### src/rtl/pkg_dtypes.sv
// Shared data types for the execution unit and its interconnect channels.
package pkg_dtypes;

  typedef logic [7:0]  type_exec_unit_addr;
  typedef logic [15:0] type_exec_unit_data;

  // Packet returned to the interconnect on the TX channel.
  typedef struct packed {
    logic               valid;
    type_exec_unit_addr addr;
    type_exec_unit_data data;
  } type_icon_tx_channel;

  // One slot of the transmit result buffer.
  typedef struct packed {
    logic               occ;
    type_exec_unit_addr addr;
    type_exec_unit_data data;
  } type_txbuf_entry;

  localparam int TXBUF_DEF_IDX_BITS = 2;

endpackage

### src/rtl/eu_txbuf_lookup.sv
// Combinational lookup for the TX buffer: read CAM, write CAM, lowest-free encoder.
module eu_txbuf_lookup
  import pkg_dtypes::*;
#(
  parameter int NUM_IDX_BITS = TXBUF_DEF_IDX_BITS
) (
  input  type_txbuf_entry [2**NUM_IDX_BITS-1:0] entries,
  input  type_exec_unit_addr                    rd_addr,
  input  type_exec_unit_addr                    wr_addr,
  output logic                                  rd_hit,
  output logic [2**NUM_IDX_BITS-1:0]            rd_onehot,
  output logic [NUM_IDX_BITS-1:0]               rd_idx,
  output logic                                  wr_hit,
  output logic [2**NUM_IDX_BITS-1:0]            wr_onehot,
  output logic [NUM_IDX_BITS-1:0]               wr_idx,
  output logic                                  free_any,
  output logic [NUM_IDX_BITS-1:0]               free_idx
);

  localparam int NUM_ENTRIES = 2**NUM_IDX_BITS;

  // Match both addresses against occupied slots; at most one slot can match,
  // so OR-ing the indices of matching slots yields the encoded index.
  always_comb begin
    rd_onehot = '0;
    wr_onehot = '0;
    rd_idx    = '0;
    wr_idx    = '0;
    for (int i = 0; i < NUM_ENTRIES; i++) begin
      rd_onehot[i] = entries[i].occ && (entries[i].addr == rd_addr);
      wr_onehot[i] = entries[i].occ && (entries[i].addr == wr_addr);
      rd_idx       = rd_idx | (rd_onehot[i] ? NUM_IDX_BITS'(i) : NUM_IDX_BITS'(0));
      wr_idx       = wr_idx | (wr_onehot[i] ? NUM_IDX_BITS'(i) : NUM_IDX_BITS'(0));
    end
    rd_hit = |rd_onehot;
    wr_hit = |wr_onehot;
  end

  // Lowest-index free slot: scan downwards so the lowest free index wins.
  always_comb begin
    free_any = 1'b0;
    free_idx = '0;
    for (int i = NUM_ENTRIES - 1; i >= 0; i--) begin
      free_any = free_any | ~entries[i].occ;
      free_idx = (!entries[i].occ) ? NUM_IDX_BITS'(i) : free_idx;
    end
  end

endmodule

### src/rtl/eu_txbuf.sv
// Transmit result buffer: ALU pushes tagged results, interconnect pulls them once by address.
module eu_txbuf
  import pkg_dtypes::*;
#(
  parameter int NUM_IDX_BITS = TXBUF_DEF_IDX_BITS
) (
  input  logic                  clk,
  input  logic                  reset,
  input  logic                  alu_wr_valid,
  input  type_exec_unit_addr    alu_wr_addr,
  input  type_exec_unit_data    alu_wr_data,
  output logic                  alu_wr_ready,
  input  logic                  icon_req_valid,
  input  type_exec_unit_addr    icon_req_addr,
  output type_icon_tx_channel   out_pkt,
  output logic [NUM_IDX_BITS:0] num_entries
);

  localparam int                  NUM_ENTRIES = 2**NUM_IDX_BITS;
  localparam logic [NUM_IDX_BITS:0] FULL_CNT  = (NUM_IDX_BITS+1)'(NUM_ENTRIES);

  type_txbuf_entry [NUM_ENTRIES-1:0] entries_q, entries_d;
  logic [NUM_IDX_BITS:0]             count_q, count_d;
  type_icon_tx_channel               out_pkt_q, out_pkt_d;

  logic                    rd_hit_s, wr_hit_s, free_any_s;
  logic [NUM_ENTRIES-1:0]  rd_onehot_s, wr_onehot_s;
  logic [NUM_IDX_BITS-1:0] rd_idx_s, wr_idx_s, free_idx_s;
  logic                    wr_fire_s, rd_fire_s, alloc_s, same_addr_s;

  eu_txbuf_lookup #(.NUM_IDX_BITS(NUM_IDX_BITS)) u_lookup (
    .entries   (entries_q),
    .rd_addr   (icon_req_addr),
    .wr_addr   (alu_wr_addr),
    .rd_hit    (rd_hit_s),
    .rd_onehot (rd_onehot_s),
    .rd_idx    (rd_idx_s),
    .wr_hit    (wr_hit_s),
    .wr_onehot (wr_onehot_s),
    .wr_idx    (wr_idx_s),
    .free_any  (free_any_s),
    .free_idx  (free_idx_s)
  );

  // Ready comes straight from the registered count, so it is 1 during reset.
  assign alu_wr_ready = (count_q != FULL_CNT);
  assign out_pkt      = out_pkt_q;
  assign num_entries  = count_q;

  // Arbitrate write vs read, then build next slot contents, count and response.
  always_comb begin
    wr_fire_s   = alu_wr_valid & alu_wr_ready;
    same_addr_s = wr_fire_s && (alu_wr_addr == icon_req_addr);
    // A read colliding with a same-cycle write is a miss; the requester retries.
    rd_fire_s   = icon_req_valid & rd_hit_s & ~same_addr_s;
    // Free slot is taken from the current occupancy, so a slot freed this
    // cycle cannot be reused until the next one.
    alloc_s     = wr_fire_s & ~wr_hit_s & free_any_s;

    entries_d = entries_q;
    for (int i = 0; i < NUM_ENTRIES; i++) begin
      entries_d[i].occ  = (entries_q[i].occ & ~(rd_fire_s & rd_onehot_s[i])) |
                          (alloc_s & (free_idx_s == NUM_IDX_BITS'(i)));
      entries_d[i].addr = (alloc_s && (free_idx_s == NUM_IDX_BITS'(i))) ?
                          alu_wr_addr : entries_q[i].addr;
      entries_d[i].data = ((alloc_s && (free_idx_s == NUM_IDX_BITS'(i))) ||
                           (wr_fire_s && wr_hit_s && wr_onehot_s[i])) ?
                          alu_wr_data : entries_q[i].data;
    end

    count_d = count_q + (NUM_IDX_BITS+1)'(alloc_s) - (NUM_IDX_BITS+1)'(rd_fire_s);

    out_pkt_d       = out_pkt_q;
    out_pkt_d.valid = rd_fire_s;
    out_pkt_d.addr  = rd_fire_s ? icon_req_addr : out_pkt_q.addr;
    out_pkt_d.data  = rd_fire_s ? entries_q[rd_idx_s].data : out_pkt_q.data;
  end

  // State registers with asynchronous reset.
  always_ff @(posedge clk or posedge reset) begin
    if (reset) begin
      entries_q <= '0;
      count_q   <= '0;
      out_pkt_q <= '0;
    end else begin
      entries_q <= entries_d;
      count_q   <= count_d;
      out_pkt_q <= out_pkt_d;
    end
  end

endmodule

### config.mk
export PLATFORM = asap7
export DESIGN_NAME = eu_txbuf
export DESIGN_NICKNAME = d
export VERILOG_FILES = /design/src/rtl/pkg_dtypes.sv /design/src/rtl/eu_txbuf_lookup.sv /design/src/rtl/eu_txbuf.sv
export SDC_FILE = /design/constraint.sdc
export NUM_CORES = 1
export LEC_CHECK = 0
export BUFFER_PORTS_ARGS = -buffer_cell BUFx2_ASAP7_75t_R
export CAP_MARGIN = 20
export CELL_PAD_IN_SITES_DETAIL_PLACEMENT = 0
export CELL_PAD_IN_SITES_GLOBAL_PLACEMENT = 2
export CORE_UTILIZATION = 25
export CORNER = BC
export DETAILED_ROUTE_END_ITERATION = 8
export PLACE_DENSITY_LB_ADDON = 0.25
export RECOVER_POWER = 50
export SLEW_MARGIN = 20
export SYNTH_ARGS = -nofsm -noshare
export SYNTH_HDL_FRONTEND = slang
export SYNTH_SLANG_ARGS = --single-unit
### constraint.sdc
# times in ps, capacitances in fF
create_clock -name clk -period 340 [get_ports clk]
set_clock_uncertainty 15 [all_clocks]
set_input_delay 102 -clock clk [delete_from_list [all_inputs] [get_ports clk]]
set_output_delay 102 -clock clk [all_outputs]
set_load 2 [all_outputs]
Word-level counts from Yosys, hierarchy flattened
Index checks and enable logic that the tools add are counted.
W data, S select, Z words.
{ "totals": {"ff_bits": 128, "inputBits": 36, "output_inout_bits": 29} }
{ "classes": {"n_addsub": 2, "n_lt_le_gt_ge": 1, "eq_ne": 13, "mux": 9, "bitwise_logic": 36, "n_reduce_logical": 25} }
{ "ops": {"columns": ["op", "n"], "rows": [
  ["$eq A8 B8 Y1", 9],
  ["$bmux W25 S2", 1],
  ["$logic_and A1 B1 Y1", 18],
  ["$and A1 B1 Y1", 17],
  ["$mux W16", 1],
  ["$mux W2", 6],
  ["$not A1 Y1", 10],
  ["$reduce_or A4 Y1", 2],
  ["$or A1 B1 Y1", 7],
  ["$eq A2 B2 Y1 const B", 2],
  ["$logic_or A1 B1 Y1", 4],
  ["$or A2 B2 Y2", 2],
  ["$add A3 B1 Y3", 1],
  ["$lt A2 B3 Y1 const B", 1],
  ["$ne A3 B3 Y1 const B", 1],
  ["$sub A3 B1 Y3", 1],
  ["$eq A2 B1 Y1 const B", 1],
  ["$logic_not A2 Y1", 1],
  ["$mux W1", 1]
]} }

Longest topological paths before layout
Gate-level depths: netlist (run 1).
{ "logic_depth": {"depth_word": 9, "ltp_mapped": 11, "ltp_nobuf": 9} }

Hierarchy
From an unflattened synthesis (run 1), not the netlist that was laid out.
{ "hier_totals": {"cells_unflattened": 753, "hier_area_um2": 107.148} }
{ "by_module_without_submodules": {"columns": ["module", "instances", "cells_each", "area_each_um2"], "rows": [
  ["eu_txbuf", 1, 648, 93.108],
  ["eu_txbuf_lookup", 1, 105, 14.041]
]} }

Worst setup path before layout (run 1)
No wires, ideal clock.
{ "synth_path": {"path_type": "input to register", "from": "input port icon_req_addr[4]", "to": "register count_q[2], in the netlist num_entries[2]", "setup_time_ps": 14.7, "t_arrival_ps": 337.9, "required_ps": 310.3, "path_slack_ps": -27.6, "path_stages": 11, "path_buffers": 2, "cell_sequence": "BUFx4f > XNOR2x2 > OR5x1 > OA33x2 > AO31x2 > BUFx3 > INVx3 > NAND2x1 > FAx1 > XNOR2x2 > XNOR2x2"} }
{ "synth_between": {"elab_chain_cells": 6, "word_cells_on_any_way": 15, "classes_between": "add/sub (1); eq/ne (5); bitwise (3); reduce/logical (6)"} }
{ "synth_rtl": {"columns": ["element", "line_no", "rtl"], "rows": [
  ["from (decl)", "eu_txbuf.sv:14", "input type_exec_unit_addr icon_req_addr,"],
  ["$eq A8 B8 Y1", "eu_txbuf_lookup.sv:30", "rd_onehot[i] = entries[i].occ && (entries[i].addr == rd_addr);"],
  ["$logic_and A1 B1 Y1", "eu_txbuf_lookup.sv:30", null],
  ["$reduce_or A4 Y1", "eu_txbuf_lookup.sv:35", "rd_hit = |rd_onehot;"],
  ["$and A1 B1 Y1", "eu_txbuf.sv:55", "rd_fire_s = icon_req_valid & rd_hit_s & ~same_addr_s;"],
  ["$and A1 B1 Y1 (*)", "eu_txbuf.sv:55", null],
  ["net rd_fire_s", "eu_txbuf.sv:29", "logic wr_fire_s, rd_fire_s, alloc_s, same_addr_s;"],
  ["$sub A3 B1 Y3 (*)", "eu_txbuf.sv:71", "count_d = count_q + (NUM_IDX_BITS+1)'(alloc_s) - (NUM_IDX_BITS+1)'(rd_fire_s);"],
  ["net count_d[2]", "eu_txbuf.sv:23", "logic [NUM_IDX_BITS:0] count_q, count_d;"],
  ["to (signal assigned)", "eu_txbuf.sv:87", "count_q <= count_d;"],
  ["to (decl)", "eu_txbuf.sv:23", null]
]} }
Mark *: on every way through the listed nets, which the timed path passes. The rest lies on a longest branch.
A chain may end at the register's enable or synchronous reset.

Worst setup path after layout (run 1)
{ "layout_path": {"from": "input port icon_req_addr[5]", "to": "register count_q[2], in the netlist num_entries[2]"} }
{ "layout_between": {"elab_chain_cells": 6, "word_cells_on_any_way": 15, "classes_between": "add/sub (1); eq/ne (5); bitwise (3); reduce/logical (6)"} }
{ "layout_rtl": {"columns": ["element", "line_no"], "rows": [
  ["$eq A8 B8 Y1", "eu_txbuf_lookup.sv:30"],
  ["$logic_and A1 B1 Y1", "eu_txbuf_lookup.sv:30"],
  ["$reduce_or A4 Y1", "eu_txbuf_lookup.sv:35"],
  ["$and A1 B1 Y1", "eu_txbuf.sv:55"],
  ["$and A1 B1 Y1 (*)", "eu_txbuf.sv:55"],
  ["$sub A3 B1 Y3 (*)", "eu_txbuf.sv:71"],
  ["net count_d[2]", "eu_txbuf.sv:23"]
]} }
Marked as above.

==> impl_metrics.toml, run 1 <==
[global_routing]
grt_pass1_wl_mm = 4.44
gr-total-overflow = 0
grt_usage_pct = 6.87
grt_max_degree = 56
grt_pass1_vias = 7200

[route]
drt_first_iter_violations = 214
routed_wl_mm = 2.98
first_pass_iters = 4
viasPerCell = 6.65
drc = 0
ant_nets = 0
route.vias.total = 7793
post_drt_wl_per_cell_um = 2.54

[final_layout]
diodes = 0
area_growth_pct = 19.3
drive_gt1_share_pct = 42.5
final_cell_area_um2 = 134
final_core_util_pct = 30.1
fin_nets = 1042

[timing]
hold_viol = 0
maxSlewViolCount = 0
setup-violations-final = 0
period_needed_ps = 308
finalWorstSetupSlack_ps = 31.7
rsz0062_at_grt = "false"
fin_setup_tns_ps = 0
slew-limit-headroom_pct = 33.3
worst_pin_slew_ps = 213
finalCritPeriodShare_pct = 90.7
fmax_mhz = 3240

[placed_design]
pre_cts_slack_ps = -29.3
place_area_um2 = 130
dp_hpwl_mm = 2.07
gp_congestion = 0.538
io_buffers = 64

[run]
maxCapViolCount = 0

[power]
powerDensity_mw_per_mm2 = 24500
p_seq_share_pct = 34.7
p_int_w = 0.00220
swShare_pct = 33.3
p_sw_w = 0.00110
vdd_drop_max_v = 0.00509
total_leakage_power_nw = 74.9
pwr-share-clk_pct = 18.3
share_comb_of_total_power_pct = 46.9
total_power_w = 0.00330

[synth]
synthArstFlopShare_pct = 100
netlist_top_cells_count = "DFFASRHQNx1 (128), INVx1 (115), NAND2x1 (75), OA211x2 (65), OA21x2 (59)"
yosys_most_used_dff = "DFFASRHQNx1"
synth_most_common_cell = "DFFASRHQNx1"
synth_seq_cells = 128
ys_seq_area_share_pct = 43.1
syn_inst = 770
synth_top_area_share_pct = 43.1
yosysWarningCount = 1
yosysTopAreaCell = "DFFASRHQNx1"
yosys-top-cells-area = "DFFASRHQNx1 (43%), OA211x2 (6.7%), NAND2x1 (5.8%)"
ys_types = 37
synth_area_per_cell_um2 = 0.146
mappedNetlistArea_um2 = 113

[clock_tree]
clkTransAtPathRegs_ps = 11
cts_setup_buffers = 0
h-tree-depth = 4
clock_latency_ps = 64
root_buffer = "BUFx4"
cts_tree = "done"
cts_buffer_depth = 2
ctsResizeCount = 0
clkSinkCount = 128
cts_made_buffers = 17
cts_hold_buffers = 0

[die]
die_h_um = 23.2
rows = 78
io_pins = 65
dieArea_um2 = 539
coreArea_um2 = 446
die_x_um = 23.2
initial_core_util_pct = 25.3

[worst_setup_path]
cp-end-kind = "flip-flop"
critPathKind = "in2reg"
crit_arrival_ps = 339
rrSetupSlack_ps = 42
crit_end = "num_entries[2]"
r2r-start = "entries_q[46]"
start_kind = "primary input"
r2r-end = "num_entries[2]"
cp_data_required_time_ps = 371
startpoint = "icon_req_addr[5]"
ff2ff_path_depth = 9
cp_max_fo = 6

[outcome]
status = "finished clean"

[hold_path]
hold_class = "reg2reg"
[metal layers]
metal	share of wire (%)	GRT usage, %	routed length (um)	vias to the layer above
M7	0	0	0	-
M3	50	13.8	1490	268
M4	5.2	2.05	155	45
M6	0	0	0	0
M5	1.8	1.38	55	0
M2	43	16.2	1280	4584
M1	-	-	-	2896
[how the worst min path moves through the flow]
stage / endpoint / start / slack (ps) / depth (start not counted)
global route: entries_q[68] / reset / 32 / 2
global placement: out_pkt[18] / out_pkt[18] / 34 / 2
floorplan: out_pkt[13] / out_pkt[13] / 36 / 2
detailed placement: out_pkt[18] / out_pkt[18] / 34 / 2
CTS: entries_q[68] / reset / 21 / 2
finish: out_pkt[22] / out_pkt[22] / 35 / 2
[cells in the final DEF (no fill, tap or decap), types with 32 or more instances in the layout]
cell type      n
BUFx2         75
NAND2x1       75
DFFASRHQNx1  128
BUFx3         58
OA211x2       65
INVx1        115
TIEHIx1      128
OA21x2        59
XNOR2x2       34
XOR2x2        32
AO21x1        48
[power by group through the flow]
| stage | clock network (W) | registers [W] | logic (W) |
|---|---|---|---|
| floorplan | 0 | 0.00112 | 0.00135 |
| finish | 0.000604 | 0.00114 | 0.00155 |
| global route | 0.000635 | 0.00117 | 0.00163 |
| global placement | 0 | 0.00116 | 0.00156 |
| detailed placement | 0 | 0.00116 | 0.00156 |
| CTS | 0.000616 | 0.00115 | 0.00156 |
[through the flow]
stage,hold WS (ps),cells
3_5_place_dp,33.9,1142
3_3_place_gp,34.4,1142
6_report,34.6,1172
4_1_cts,20.6,1172
5_1_grt,31.8,1172
2_1_floorplan,36.5,897
[cell families (layout without fill, tap and decap cells)]
group                      count (synthesis)  in the layout  synth area share [%]
buffers and inverters                    173            292                  9.67
and+or+nand+nor                          171            171                  13.7
other                                      1            128                0.0389
AOI/OAI and AO/OA                        227            227                  23.4
xor gates and xnor gates                  69             69                  9.87
adders and majority gates                  1              1                 0.181
DFF                                      128            128                  43.1
[registers in the layout, summed over array words and instances (netlist names)]
register and flops:
entries_q 100, num_entries 3, out_pkt 25
[cell type report]
cell class                 instances  area, um2
clock buffer                      22       4.20
clock inverter                     8      0.671
fill                            2114        311
inverter                         116       5.10
multi-input combinational        468       53.2
sequential                       128       48.5
tap                              156       4.55
tie                              128       5.60
timing repair buffer             146       12.5
[worst max-delay path, cell delays in order]
cell and delay (ps):
BUFx2 19, XNOR2x2 30, OR5x1 36, OA33x2 28, AO31x2 16, XNOR2x2 22, NOR2x1 11, FAx1 22
XNOR2x2 29, XNOR2x2 20
Note: power is estimated with default switching activity, not from simulation.
==> run 2, diff against run 1 <==
--- a/config.mk
+++ b/config.mk
@@ -5,6 +5,7 @@
 export SDC_FILE = /design/constraint.sdc
 export NUM_CORES = 1
 export LEC_CHECK = 0
+export ABC_AREA = 1
 export BUFFER_PORTS_ARGS = -buffer_cell BUFx2_ASAP7_75t_R
 export CAP_MARGIN = 20
 export CELL_PAD_IN_SITES_DETAIL_PLACEMENT = 0
==> constraint.sdc (replaced) <==
# times in ps, capacitances in fF
create_clock -name clk -period 275 [get_ports clk]
set_clock_uncertainty 15 [all_clocks]
set_input_delay 82.5 -clock clk [delete_from_list [all_inputs] [get_ports clk]]
set_output_delay 82.5 -clock clk [all_outputs]
set_load 2 [all_outputs]
==> run 2 against run 1 <==
Net effect: area after synthesis increased by 17%; critical path depth is 1 higher; sequential power increased by 30%; highest routed layer unchanged; critical endpoint unchanged; utilization rose by 0.89 points; clock-buffer cell count decreased by 2; routed wire length grew 7.9%; worst setup slack got worse by 25 ps; largest power group unchanged.
==> impl_metrics.toml, run 2 <==
[outcome]
status = "finished clean"

[synth]
synth_top_area_share_pct = 37.0
ys_types = 35
synth-compound-area-share_pct = 16.7
yosys_most_used_dff = "DFFASRHQNx1"
mappedNetlistArea_um2 = 131
synth_seq_cells = 128
yosys-top-cells-area = "DFFASRHQNx1 (37%), OAI21x1 (8.9%), NAND2x1 (8.3%)"
ys_seq_area_share_pct = 37.0
synth_simple_gate_area_share_pct = 27.5
yosysWarningCount = 1
synthArstFlopShare_pct = 100
synthAdderAreaFrac_pct = 0.156
netlist_top_cells_count = "INVx1 (138), DFFASRHQNx1 (128), NAND2x1 (125), OAI21x1 (100), NAND2x2 (75)"
synth_most_common_cell = "INVx1"
synth_area_per_cell_um2 = 0.141
synth-xor-area-share_pct = 9.32
synth_comb_area_leader = "simple AND/OR/NAND/NOR gates"
syn_inst = 928
yosysTopAreaCell = "DFFASRHQNx1"

[route]
first_pass_iters = 3
drc = 0
drt_first_iter_violations = 137
post_drt_wl_per_cell_um = 2.31
ant_nets = 0
route.vias.total = 8458
routed_wl_mm = 3.22
viasPerCell = 6.08

[die]
initial_core_util_pct = 25.3
rows = 84
io_pins = 65
dieArea_um2 = 621
coreArea_um2 = 518
die_x_um = 24.9
die_h_um = 24.9

[global_routing]
grt.busiest_layer = "M2"
grt_max_degree = 37
grt_usage_pct = 6.63
m4_usage_pct = 1.81
grtUsagem2_pct = 14.7
gr-total-overflow = 0
grt_pass1_wl_mm = 4.81
m3_usage_pct = 13.9
grt_pass1_vias = 7955

[power]
powerDensity_mw_per_mm2 = 29900
vdd_drop_max_v = 0.00540
total_leakage_power_nw = 97.9
p_sw_w = 0.00184
p_seq_share_pct = 30.8
pwr-share-clk_pct = 21.7
swShare_pct = 38.2
p_int_w = 0.00297
share_comb_of_total_power_pct = 47.5
total_power_w = 0.00481

[clock_tree]
cts_hold_buffers = 0
cts_buffer_depth = 2
clock_latency_ps = 62
h-tree-depth = 4
cts_tree = "done"
clkSinkCount = 128
cts_made_buffers = 17
root_buffer = "BUFx8"
clkTransAtPathRegs_ps = 11

[worst_setup_path]
cp_data_required_time_ps = 305
cp_max_fo = 5
critPathKind = "reg2reg"
start_kind = "flip-flop"
rrSetupSlack_ps = 7
crit_arrival_ps = 298
cp-end-kind = "flip-flop"

[timing]
worst_pin_slew_ps = 254
fin_hold_ws_ps = 21.0
rsz0062_at_grt = "true"
slew-limit-headroom_pct = 20.5
finalCritPeriodShare_pct = 97.5
period_needed_ps = 268
maxSlewViolCount = 0
hold_viol = 0
setup-violations-final = 0
fmax_mhz = 3730

[final_layout]
fin_nets = 1247
fill_cells = 2491
regMostFlops = "entries_q"
diodes = 0
largest_reg_flops = 100
layout_common_cells = "INVx1 (135), DFFASRHQNx1 (128), TIEHIx1 (128), NAND2x1 (124), OAI21x1 (100)"
area_growth_pct = 22.5
drive_gt1_share_pct = 35.2
layout_commonest_cell = "INVx1"

[placed_design]
dp_hpwl_mm = 2.46
gp_congestion = 0.548
io_buffers = 64

[run]
maxCapViolCount = 0

[hold_path]
hold_class = "in2reg"
## run 2: cell count changes in the layout (fill, tap and decap cells not counted), moves of 37 or more
cell,previous run,this run
OAI21x1,7,100
OA211x2,65,0
NAND2x2,0,76
BUFx3,58,99
NOR2x1,7,64
NAND2x1,75,124
AOI21x1,2,39
## run 2: cell families (layout without fill, tap and decap cells)
group	Yosys count	after routing
adder cells (fa/ha/maj)	1	1
flip-flops	128	128
AND/OR/NAND/NOR	329	329
other	1	128
XOR/XNOR	76	76
buffers and inverters	198	366
AO/OA/AOI/OAI	195	195
## run 2: power groups by stage
stage / Combinational, W / Clock, W / Sequential [W]
after floorplan: 0.00192 / 0 / 0.00146
after global placement: 0.00225 / 0 / 0.00151
after detailed placement: 0.00226 / 0 / 0.00151
after CTS: 0.00227 / 0.00107 / 0.00149
after global routing: 0.00240 / 0.00110 / 0.00151
final: 0.00228 / 0.00104 / 0.00148
## run 2: area by class of cell
type / count / area [um2] / area share [%]
Clock buffer: 20 / 5.95 / 3.70
Tie cell: 128 / 5.60 / 3.48
Multi-Input combinational cell: 601 / 70.6 / 43.9
Sequential cell: 128 / 48.5 / 30.2
Timing Repair Buffer: 194 / 17.6 / 10.9
Clock inverter: 12 / 1.37 / 0.853
Inverter: 140 / 6.23 / 3.87
Tap cell: 168 / 4.90 / 3.05
## run 2: metrics by stage
step / setup WS [ps] / area, um2 / util (%) / instances / TNS (ps)
final: 7.01 / 161 / 31.0 / 1391 / 0
after global routing: -2.82 / 161 / 31.0 / 1391 / -5.53
after CTS: 0.198 / 160 / 30.9 / 1382 / 0
after detailed placement: -46.0 / 153 / 29.5 / 1348 / -4647
after global placement: -45.3 / 153 / 29.5 / 1348 / -4517
after floorplan: -36.3 / 139 / - / 1055 / -1168
## run 2: timing repair
action                                  4_1_cts  5_1_grt
resized for setup                             0        0
setup buffers                                 2        9
pin swaps                                     0        9
endpoints found under the setup margin        2       54
## run 2: layer usage
layer | part of all wire [%] | wire [um]
M4 | 3.8 | 123
M5 | 2.2 | 72
M2 | 42 | 1350
M3 | 52 | 1680
M6 | 0 | 0
M7 | 0 | 0
## run 2: worst paths after layout
check,startpoint,end,depth (start not counted)
hold / removal,alu_wr_data[14],entries_q[89],3
hold reg to reg,entries_q[44],entries_q[44],1
setup reg to reg,entries_q[96],num_entries[2],11
setup / recovery,entries_q[96],num_entries[2],11
min in group asynchronous,reset,entries_q[21],2
max in group asynchronous,reset,out_pkt[10],3
## run 2: worst max-delay path: stages (launching register included)
cell	delay (ps)
DFFASRHQNx1	54
XNOR2x2	28
NOR2x1	10
NAND2x1	11
NOR3x1	15
NOR2x2	16
NAND2x2	10
NOR2x2	15
NOR2x2	11
OA21x2	19
FAx1	16
XOR2x2	28
